<file path="src/rtl/dc_job_scheduler.sv">
// dc_job_scheduler: queues host accelerator jobs and issues them to dc_router_top one at a time.
// Latency: a job accepted into an empty, idle scheduler raises chipselect two edges after acceptance.
// Backpressure: o_job_ready drops while DEPTH jobs wait in the queue (the active job is not counted).
//
// Ports:
//   i_clk, i_rst_n                      clock (rising edge), asynchronous active-low reset
//   i_job_valid / o_job_ready           job offer handshake
//   i_job_instruction/offset/filesize   job payload
//   i_abort                             flush the queue and terminate a running job
//   i_acc_done                          router completion
//   o_chipselect, o_instruction,
//   o_offset, o_filesize                router command interface
//   o_busy, o_queue_count               activity and queued-job count
//   o_done_pulse, o_bad_instr           one-cycle event pulses
//   o_timeout_err                       sticky watchdog flag
//   o_jobs_completed                    saturating completion counter

// dc_job_fifo: generic first-word-fall-through queue with synchronous flush.
// Latency: pushed data is visible at o_dat one edge after the push when the queue was empty.
// Backpressure: pushes while full and pops while empty are ignored; flush wins over push/pop.
module dc_job_fifo #(
   parameter int W     = 96,
   parameter int DEPTH = 4,
   parameter int PTR_W = 2
) (
   input  logic             i_clk,
   input  logic             i_rst_n,
   input  logic             i_push,
   input  logic             i_pop,
   input  logic             i_flush,
   input  logic [W-1:0]     i_dat,
   output logic [W-1:0]     o_dat,
   output logic [PTR_W:0]   o_count
);
   logic [W-1:0]     r_mem [DEPTH];
   logic [PTR_W-1:0] r_wr_ptr;
   logic [PTR_W-1:0] r_rd_ptr;
   logic [PTR_W:0]   r_count;
   logic             w_push;
   logic             w_pop;

   assign w_push = i_push && !i_flush && (r_count != (PTR_W+1)'(DEPTH));
   assign w_pop  = i_pop  && !i_flush && (r_count != '0);

   // Pointers are PTR_W bits wide, so they wrap modulo DEPTH on their own.
   always_ff @(posedge i_clk or negedge i_rst_n) begin
      if (!i_rst_n) begin
         r_wr_ptr <= '0;
         r_rd_ptr <= '0;
         r_count  <= '0;
      end else if (i_flush) begin
         r_wr_ptr <= '0;
         r_rd_ptr <= '0;
         r_count  <= '0;
      end else begin
         if (w_push) r_wr_ptr <= r_wr_ptr + 1'b1;
         if (w_pop)  r_rd_ptr <= r_rd_ptr + 1'b1;
         unique case ({w_push, w_pop})
            2'b10:   r_count <= r_count + 1'b1;
            2'b01:   r_count <= r_count - 1'b1;
            default: ;
         endcase
      end
   end

   always_ff @(posedge i_clk) begin
      if (w_push) r_mem[r_wr_ptr] <= i_dat;
   end

   assign o_dat   = r_mem[r_rd_ptr];
   assign o_count = r_count;
endmodule

module dc_job_scheduler #(
   parameter int DEPTH       = 4,
   parameter int PTR_W       = 2,
   parameter int HOLD_CYCLES = 8,
   parameter int GAP_CYCLES  = 5,
   parameter int TIMEOUT     = 65535
) (
   input  logic             i_clk,
   input  logic             i_rst_n,
   input  logic             i_job_valid,
   output logic             o_job_ready,
   input  logic [31:0]      i_job_instruction,
   input  logic [31:0]      i_job_offset,
   input  logic [31:0]      i_job_filesize,
   input  logic             i_abort,
   input  logic             i_acc_done,
   output logic             o_chipselect,
   output logic [31:0]      o_instruction,
   output logic [31:0]      o_offset,
   output logic [31:0]      o_filesize,
   output logic             o_busy,
   output logic [PTR_W:0]   o_queue_count,
   output logic             o_done_pulse,
   output logic             o_bad_instr,
   output logic             o_timeout_err,
   output logic [15:0]      o_jobs_completed
);
   typedef struct packed {
      logic [31:0] instr;
      logic [31:0] offset;
      logic [31:0] fsize;
   } job_t;

   typedef enum logic [1:0] {ST_IDLE, ST_RUN, ST_HOLD, ST_GAP} state_t;

   localparam logic [15:0] TMO_LAST  = 16'(TIMEOUT - 1);
   localparam logic [15:0] HOLD_LAST = 16'(HOLD_CYCLES - 1);
   localparam logic [15:0] GAP_LAST  = 16'(GAP_CYCLES - 1);

   state_t         r_state;
   state_t         w_state_nxt;
   logic [15:0]    r_tick;
   job_t           r_job;
   logic           r_cs;
   logic           r_done;
   logic           r_bad;
   logic           r_tmo;
   logic [15:0]    r_jobs;

   job_t           w_in_job;
   job_t           w_head_job;
   logic [PTR_W:0] w_count;
   logic           w_opcode_ok;
   logic           w_accept;
   logic           w_push;
   logic           w_pop;
   logic           w_stop;
   logic           w_finish_ok;
   logic           w_finish_tmo;
   logic           w_clear;
   logic           w_tick_clr;

   assign w_in_job = {i_job_instruction, i_job_offset, i_job_filesize};

   // Accepted opcodes: FFT (001), FIR (011), IIR (111) under the 6'b111111 prefix.
   assign w_opcode_ok = (i_job_instruction[31:26] == 6'b111111) &&
                        ((i_job_instruction[2:0] == 3'b001) ||
                         (i_job_instruction[2:0] == 3'b011) ||
                         (i_job_instruction[2:0] == 3'b111));

   // Ready looks only at the registered count, so a same-cycle issue never opens a slot early.
   assign o_job_ready = (w_count != (PTR_W+1)'(DEPTH));
   // Abort discards any job offered in the same cycle; invalid jobs are consumed but dropped.
   assign w_accept    = i_job_valid && o_job_ready && !i_abort;
   assign w_push      = w_accept && w_opcode_ok;

   dc_job_fifo #(
      .W     ($bits(job_t)),
      .DEPTH (DEPTH),
      .PTR_W (PTR_W)
   ) u_fifo (
      .i_clk   (i_clk),
      .i_rst_n (i_rst_n),
      .i_push  (w_push),
      .i_pop   (w_pop),
      .i_flush (i_abort),
      .i_dat   (w_in_job),
      .o_dat   (w_head_job),
      .o_count (w_count)
   );

   always_ff @(posedge i_clk or negedge i_rst_n) begin
      if (!i_rst_n) r_state <= ST_IDLE;
      else          r_state <= w_state_nxt;
   end

   always_comb begin
      w_state_nxt  = r_state;
      w_pop        = 1'b0;
      w_stop       = 1'b0;
      w_finish_ok  = 1'b0;
      w_finish_tmo = 1'b0;
      w_clear      = 1'b0;
      w_tick_clr   = 1'b0;
      unique case (r_state)
         ST_IDLE: begin
            // The queue is being flushed on abort, so nothing is issued that cycle.
            if ((w_count != '0) && !i_abort) begin
               w_pop       = 1'b1;
               w_tick_clr  = 1'b1;
               w_state_nxt = ST_RUN;
            end
         end
         ST_RUN: begin
            // Priority: abort, then completion, then watchdog expiry.
            if (i_abort) begin
               w_stop = 1'b1;
            end else if (i_acc_done) begin
               w_stop      = 1'b1;
               w_finish_ok = 1'b1;
            end else if (r_tick == TMO_LAST) begin
               w_stop       = 1'b1;
               w_finish_tmo = 1'b1;
            end
            if (w_stop) begin
               w_tick_clr  = 1'b1;
               w_state_nxt = ST_HOLD;
            end
         end
         ST_HOLD: begin
            if (r_tick == HOLD_LAST) begin
               w_clear     = 1'b1;
               w_tick_clr  = 1'b1;
               w_state_nxt = ST_GAP;
            end
         end
         ST_GAP: begin
            if (r_tick == GAP_LAST) begin
               w_tick_clr  = 1'b1;
               w_state_nxt = ST_IDLE;
            end
         end
         default: w_state_nxt = ST_IDLE;
      endcase
   end

   // One counter serves as RUN watchdog and HOLD/GAP phase timer.
   always_ff @(posedge i_clk or negedge i_rst_n) begin
      if (!i_rst_n)                 r_tick <= '0;
      else if (w_tick_clr)          r_tick <= '0;
      else if (r_state != ST_IDLE)  r_tick <= r_tick + 16'd1;
   end

   always_ff @(posedge i_clk or negedge i_rst_n) begin
      if (!i_rst_n) begin
         r_cs   <= 1'b0;
         r_job  <= '0;
         r_done <= 1'b0;
         r_bad  <= 1'b0;
         r_tmo  <= 1'b0;
         r_jobs <= '0;
      end else begin
         r_done <= w_finish_ok;
         r_bad  <= w_accept && !w_opcode_ok;
         if (w_pop) begin
            r_job <= w_head_job;
            r_cs  <= 1'b1;
         end else if (w_stop) begin
            r_cs  <= 1'b0;
         end
         if (w_clear)      r_job <= '0;
         if (w_finish_tmo) r_tmo <= 1'b1;
         if (w_finish_ok && (r_jobs != 16'hFFFF)) r_jobs <= r_jobs + 16'd1;
      end
   end

   assign o_chipselect     = r_cs;
   assign o_instruction    = r_job.instr;
   assign o_offset         = r_job.offset;
   assign o_filesize       = r_job.fsize;
   assign o_busy           = (r_state != ST_IDLE) || (w_count != '0);
   assign o_queue_count    = w_count;
   assign o_done_pulse     = r_done;
   assign o_bad_instr      = r_bad;
   assign o_timeout_err    = r_tmo;
   assign o_jobs_completed = r_jobs;
endmodule

</file>
<file path="config.mk">
export PLATFORM = ihp-sg13g2
export DESIGN_NAME = dc_job_scheduler
export DESIGN_NICKNAME = d
export VERILOG_FILES = /design/src/rtl/dc_job_scheduler.sv
export SDC_FILE = /design/constraint.sdc
export NUM_CORES = 1
export LEC_CHECK = 0
export BUFFER_PORTS_ARGS = -buffer_cell sg13g2_buf_2
export CORE_MARGIN = 18
export CORE_UTILIZATION = 50
export DETAILED_ROUTE_END_ITERATION = 16
export GPL_TIMING_DRIVEN = 0
export PLACE_DENSITY = 0.76
export SYNTH_ARGS = -nofsm -noshare
export SYNTH_HDL_FRONTEND = slang
export SYNTH_SLANG_ARGS = --single-unit
</file>
<file path="constraint.sdc">
create_clock -name i_clk -period 1.6 [get_ports i_clk]
set_input_delay 0.16 -clock i_clk [delete_from_list [all_inputs] [get_ports i_clk]]
set_output_delay 0.16 -clock i_clk [all_outputs]
set_load 0.01 [all_outputs]
</file>
* Word-level counts from Yosys, hierarchy flattened *
Memories as Yosys holds them, arrays and structs flattened.
Cells that the tools add are included.

operators by class
  add/subtract/negate cells = 6
  multiply operators = 0
  divide/modulo/power cells = 0
  magnitude comparators = 0
  eq/ne operators = 18
  shift-type cells = 0
  mux-type cells = 37
  bitwise gates (word level) = 0
  reduce and logical (&&, ||, !) cells = 26

operators by type and width
  operator                                         number
  two-way mux 96 bit                               2
  adder 16 x 1 -> 16 bit (second input constant)   2
  == test 16 x 3 -> 1 bit (second input constant)  2
  two-way mux 16 bit                               2
  two-way mux 1 bit                                21
  == test 16 bit (second input constant)           1
  two-way mux 2 bit                                8
  != test 16 bit (second input constant)           1
  nonzero test 2 bit                               6
  logical AND 1 bit                                11
  != test 2 bit (second input constant)            4
  case mux 2 bit (4 select lines)                  1
  == test 2 bit (second input constant)            3
  == test 6 bit (second input constant)            1
  case mux 3 bit (2 select lines)                  1
  nonzero test 3 bit                               2
  adder 2 x 1 -> 2 bit (second input constant)     2
  == test 2 x 1 -> 1 bit (second input constant)   2
  case mux 1 bit (4 select lines)                  1
  AND reduction 4 bit                              1
  adder 3 x 1 -> 3 bit (second input constant)     1
  == test 3 x 1 -> 1 bit (second input constant)   1
  == test 3 x 2 -> 1 bit (second input constant)   1
  == test 3 bit (second input constant)            1
  6 further kinds                                  9

storage, ports and cells
  bits in registers = 141
  bits in latches = 0
  bits in writable memories = 384
  memory bits (read-only) = 0
  input bits = 101
  word-level logic and storage cells = 101
  memories kept = 1

memories
  name          depth  bits a word  rd ports  clocked after memory_dff  write ports  line  text
  u_fifo.r_mem  4      96           1         0                         1            35    logic [W-1:0] r_mem [DEPTH];

* Depth between registers and ports, before layout *
  depth after elaboration = 10
  depth in mapped cells = 10
  mapped depth without buffers = 5

* Modules after synthesis *
A second synthesis with hierarchy kept.

second synthesis, totals
  cell total of the unflattened synthesis = 1,621
  area total of the unflattened synthesis = 42,689.1 µm²

by module, submodules not included
  module            instances  cells each  area an instance (µm²)  seq. area each (µm²)
  dc_job_fifo       1          989         31,532.4                19,154.6
  dc_job_scheduler  1          632         11,156.7                6,564.5

* Worst setup path before layout *
No wires, ideal clock.

  path type = register to register
  start point = reg u_fifo.r_count[1], in the netlist u_fifo.o_count[1]
  end point = mem u_fifo.r_mem[0][65]
  library setup time = 122 ps
  arrival = 1,231 ps
  setup slack = 247 ps
  stages on the path, launching flop included = 10
  path buffers = 4
  period minus slack after synthesis = 1,353 ps
  path through = dfrbpq_1 > buf_4 > nor2_2 > a21o_1 > nor4_2 > and3_1 > buf_8 > buf_16 > buf_8 > mux2_1

on the way
  word-level cells in the longest chain between the ends = 8

ends and longest elaborated chain
  what                                       line     text
  from (decl)                                38       logic [PTR_W:0] r_count;
  from (signal assigned)                     59       2'b10: r_count <= r_count + 1'b1;
  from (signal assigned)                     60       2'b01: r_count <= r_count - 1'b1;
  != test 3 bit *                            42, 145
  logical AND 1 bit (2 in series)            147      assign w_accept = i_job_valid && o_job_ready && !i_abort;
  logical AND 1 bit                          148      assign w_push = w_accept && w_opcode_ok;
  logical AND 1 bit                          42       assign w_push = i_push && !i_flush && (r_count != (PTR_W+1)'(DEPTH));
  logical AND 1 bit *                        42
  two-way mux 1 bit *                        67       if (w_push) r_mem[r_wr_ptr] <= i_dat;
  two-way mux 1 bit (implied by the code) *  67
  to (decl)                                  35

Mark *: on every way between the ends. The rest lies on a longest branch, timed or not.

* Worst setup path after layout *
  start point = reg u_fifo.r_count[1], in the netlist u_fifo.o_count[1]
  end point = out o_queue_count[1]

RTL lines
  what       line  text
  to (decl)  95    output logic [PTR_W:0] o_queue_count,

No word-level cell between the ends.

==> summary.txt <==
outcome = finished, violations left
failing checks = max-fanout violations
Synth Warn # = 1
post-DP HPWL = 62.98 mm
GRT Util Overall = 10.16%
#FFs+latches synth = 525
die width = 326.8 µm
peak supply drop = 7.936 mV
maxcap violations = 0
Initial DRC Count = 720
vias in the first global route = 16140
die height = 326.8 µm
die area = 0.1068 mm²
Gate Count Post-Synth = 1632
fin area = 0.05403 mm²
Detail Route Antenna Nets = 0
num ports = 222
largest net degree at the start of global routing = 17
detailed-route wire length per cell = 33.70 µm
post-placement cell area = 0.04792 mm²
total vias in the final route = 14910
Worst Path Max Fanout = 2
Slew Limit Fails = 0
pwr dens = 598.9 mW/mm²
RSZ-0062 raised after global routing = yes
first-pass GRT wire length = 125.8 mm
starting density of the core = 50.68%
Leakage Power = 2291 nW
Mapped Area = 0.04228 mm²
Layout Nets = 2595
H-tree levels = 4
cts bufs inserted = 83
Setup CP Type = flip-flop to output port
vias per cell = 5.946
number of I/O port buffers = 218
Synth cell types = 32
core area = 0.08343 mm²
CP startpoint kind = flip-flop
min Tclk post-route = 1.571 ns
Clk pin slew, worst setup/hold paths = 0.02 ns
tap cells = 0
initial antenna violation count = 0
synthesis-to-layout area growth = 27.78%
CTS tree = done
final setup skew = 0.008379 ns
drt drc = 0
kind of end point of the critical path = output port
setup violators final = 0
max-fanout violation count = 1
share of layout cells above drive strength 1 = 19.78%
Final Hold Fails = 0
Avg Inst Size Synth = 25.91 µm²
root buffer cell = buf_16
Hold Slack = 0.05435 ns
worst hold path class = primary input to flip-flop
Yosys top cell by area = dfrbpq_1
gr ovfl total = 0
worst slew pin tran = 0.3340 ns
Slew headroom = 86.68%
Final GP Congestion = 0.5144
Max Fclk = 636.7 MHz
pre-CTS setup slack = -0.7814 ns
Period Utilization, post-route = 98.17%
Clock Path Buffers = 3
Synth Flop Type = dfrbpq_1
# clock sinks = 525
final worst slack = 0.02929 ns
post-synthesis sequential area ratio = 60.83%
Skew-Pair Late Insertion Delay = 0.32 ns
DRT Pass-1 Iters = 5
top cells by area, synth = dfrbpq_1 61%, mux2_1 15%, mux4_1 8.7%
Critical Path RT = 1.44 ns
antenna cells = 0
Yosys top cell area share = 60.83%
Site Rows = 76
Worst EP arrival = 1.41 ns
WL final = 84.50 mm
[sequential cells by signal, summed over array words and instances (netlist names)]
signal	flops
o_timeout_err	1
u_fifo.o_count	3
o_chipselect	1
r_tick	16
o_filesize	32
o_done_pulse	1
o_bad_instr	1
u_fifo.r_mem	384
u_fifo.r_wr_ptr	2
o_offset	32
o_jobs_completed	16
r_state	2
u_fifo.r_rd_ptr	2
o_instruction	32
[worst max-delay path, cell delays in order (launching register included)]
cell and delay (ns):
dfrbpq_2 0.19, buf_1 0.08, buf_1 0.07, buf_1 0.06
buf_1 0.06, buf_1 0.06, buf_1 0.07, buf_1 0.07
buf_1 0.06, buf_1 0.06, buf_1 0.06, buf_1 0.07
buf_2 0.09, buf_8 0.08
[path summary, 6_finish.rpt]
path / startpoint / to / slack, ns / cells past startpoint
min in group asynchronous: i_rst_n / o_filesize[5] / 0.14 / 1
hold / removal: i_job_filesize[12] / u_fifo.r_mem[3][12] / 0.05 / 2
setup / recovery: u_fifo.o_count[1] / o_queue_count[1] / 0.03 / 13
max in group asynchronous: i_rst_n / o_jobs_completed[10] / 0.15 / 7
setup reg to reg: u_fifo.o_count[1] / u_fifo.r_mem[0][61] / 0.05 / 12
hold reg to reg: u_fifo.r_mem[1][95] / u_fifo.r_mem[1][95] / 0.28 / 1
[cells by family (layout without fill, tap and decap cells)]
group,after synthesis,count (layout),synth area share (%)
other cells,1,384,0.01716
mux,456,456,24.10
buf+inv,144,636,4.042
flops,525,525,60.83
simple gates,357,357,7.441
compound gates,129,129,2.888
xor+xnor,20,20,0.6866
[cells in the final DEF, fill, tap and decap left out, types with 42 or more instances in the layout]
| cell type | instances |
|---|---|
| a21oi_1 | 108 |
| and2_1 | 125 |
| buf_1 | 127 |
| buf_16 | 115 |
| buf_2 | 284 |
| buf_4 | 44 |
| buf_8 | 42 |
| dfrbpq_1 | 523 |
| mux2_1 | 360 |
| mux4_1 | 96 |
| nor2_1 | 116 |
| tiehi | 384 |
[per-stage QoR]
stage / util (%) / std cells / setup TNS [ns] / total power [mW]
floorplan: - / 2015 / 0 / 18.97
global placement: 56.39 / 2233 / -98.02 / 19.37
detailed placement: 57.44 / 2354 / -159.76 / 19.45
CTS: 63.84 / 2481 / -0.002689 / 32.35
global route: 64.77 / 2507 / -2.400 / 33.04
finish: 64.77 / 2507 / 0 / 32.36
[cells in the mapped netlist (all sizes together), types with 14 or more instances]
master,n
and2,125
nand4,17
nor2,117
buf,135
mux4,96
nand2b,24
nand2,14
a21oi,109
nand3,14
mux2,360
dfrbpq,525
xnor2,17
[per-layer routing]
layer / routed length (µm) / vias up / share of wire [%] / track usage (%)
Metal2: 46440 / 7021 / 55 / 25.59
Metal4: 1223 / 5 / 1.4 / 0.1274
Metal1: - / 7684 / - / -
Metal3: 36820 / 197 / 44 / 15.92
Metal5: 14 / - / 0.017 / 0
[report_power, final]
group	switching, mW	internal (mW)	total [mW]
Combinational	0.725	0.555	1.28
Clock	4.09	8.83	12.9
Sequential	0.0848	18.1	18.2
[layout make-up]
cell class / count / area (µm²)
plain buffers: 134 / 1878
clock buffers: 98 / 4424
fillers: 3647 / 29400
inverters: 9 / 50.80
multi-input cells: 962 / 14880
flip-flops and latches: 525 / 25720
tie cells: 384 / 2787
repair buffers: 395 / 4287
[repair_timing]
action	CTS	global route
gates cloned	0	0
endpoints found under the setup margin	381	312
pin swaps	6	7
setup buffers	17	26
endpoints found under the hold margin	19	1
hold buffers	14	1
resized for setup	125	54
No activity file was read; power rests on OpenSTA's default activity.
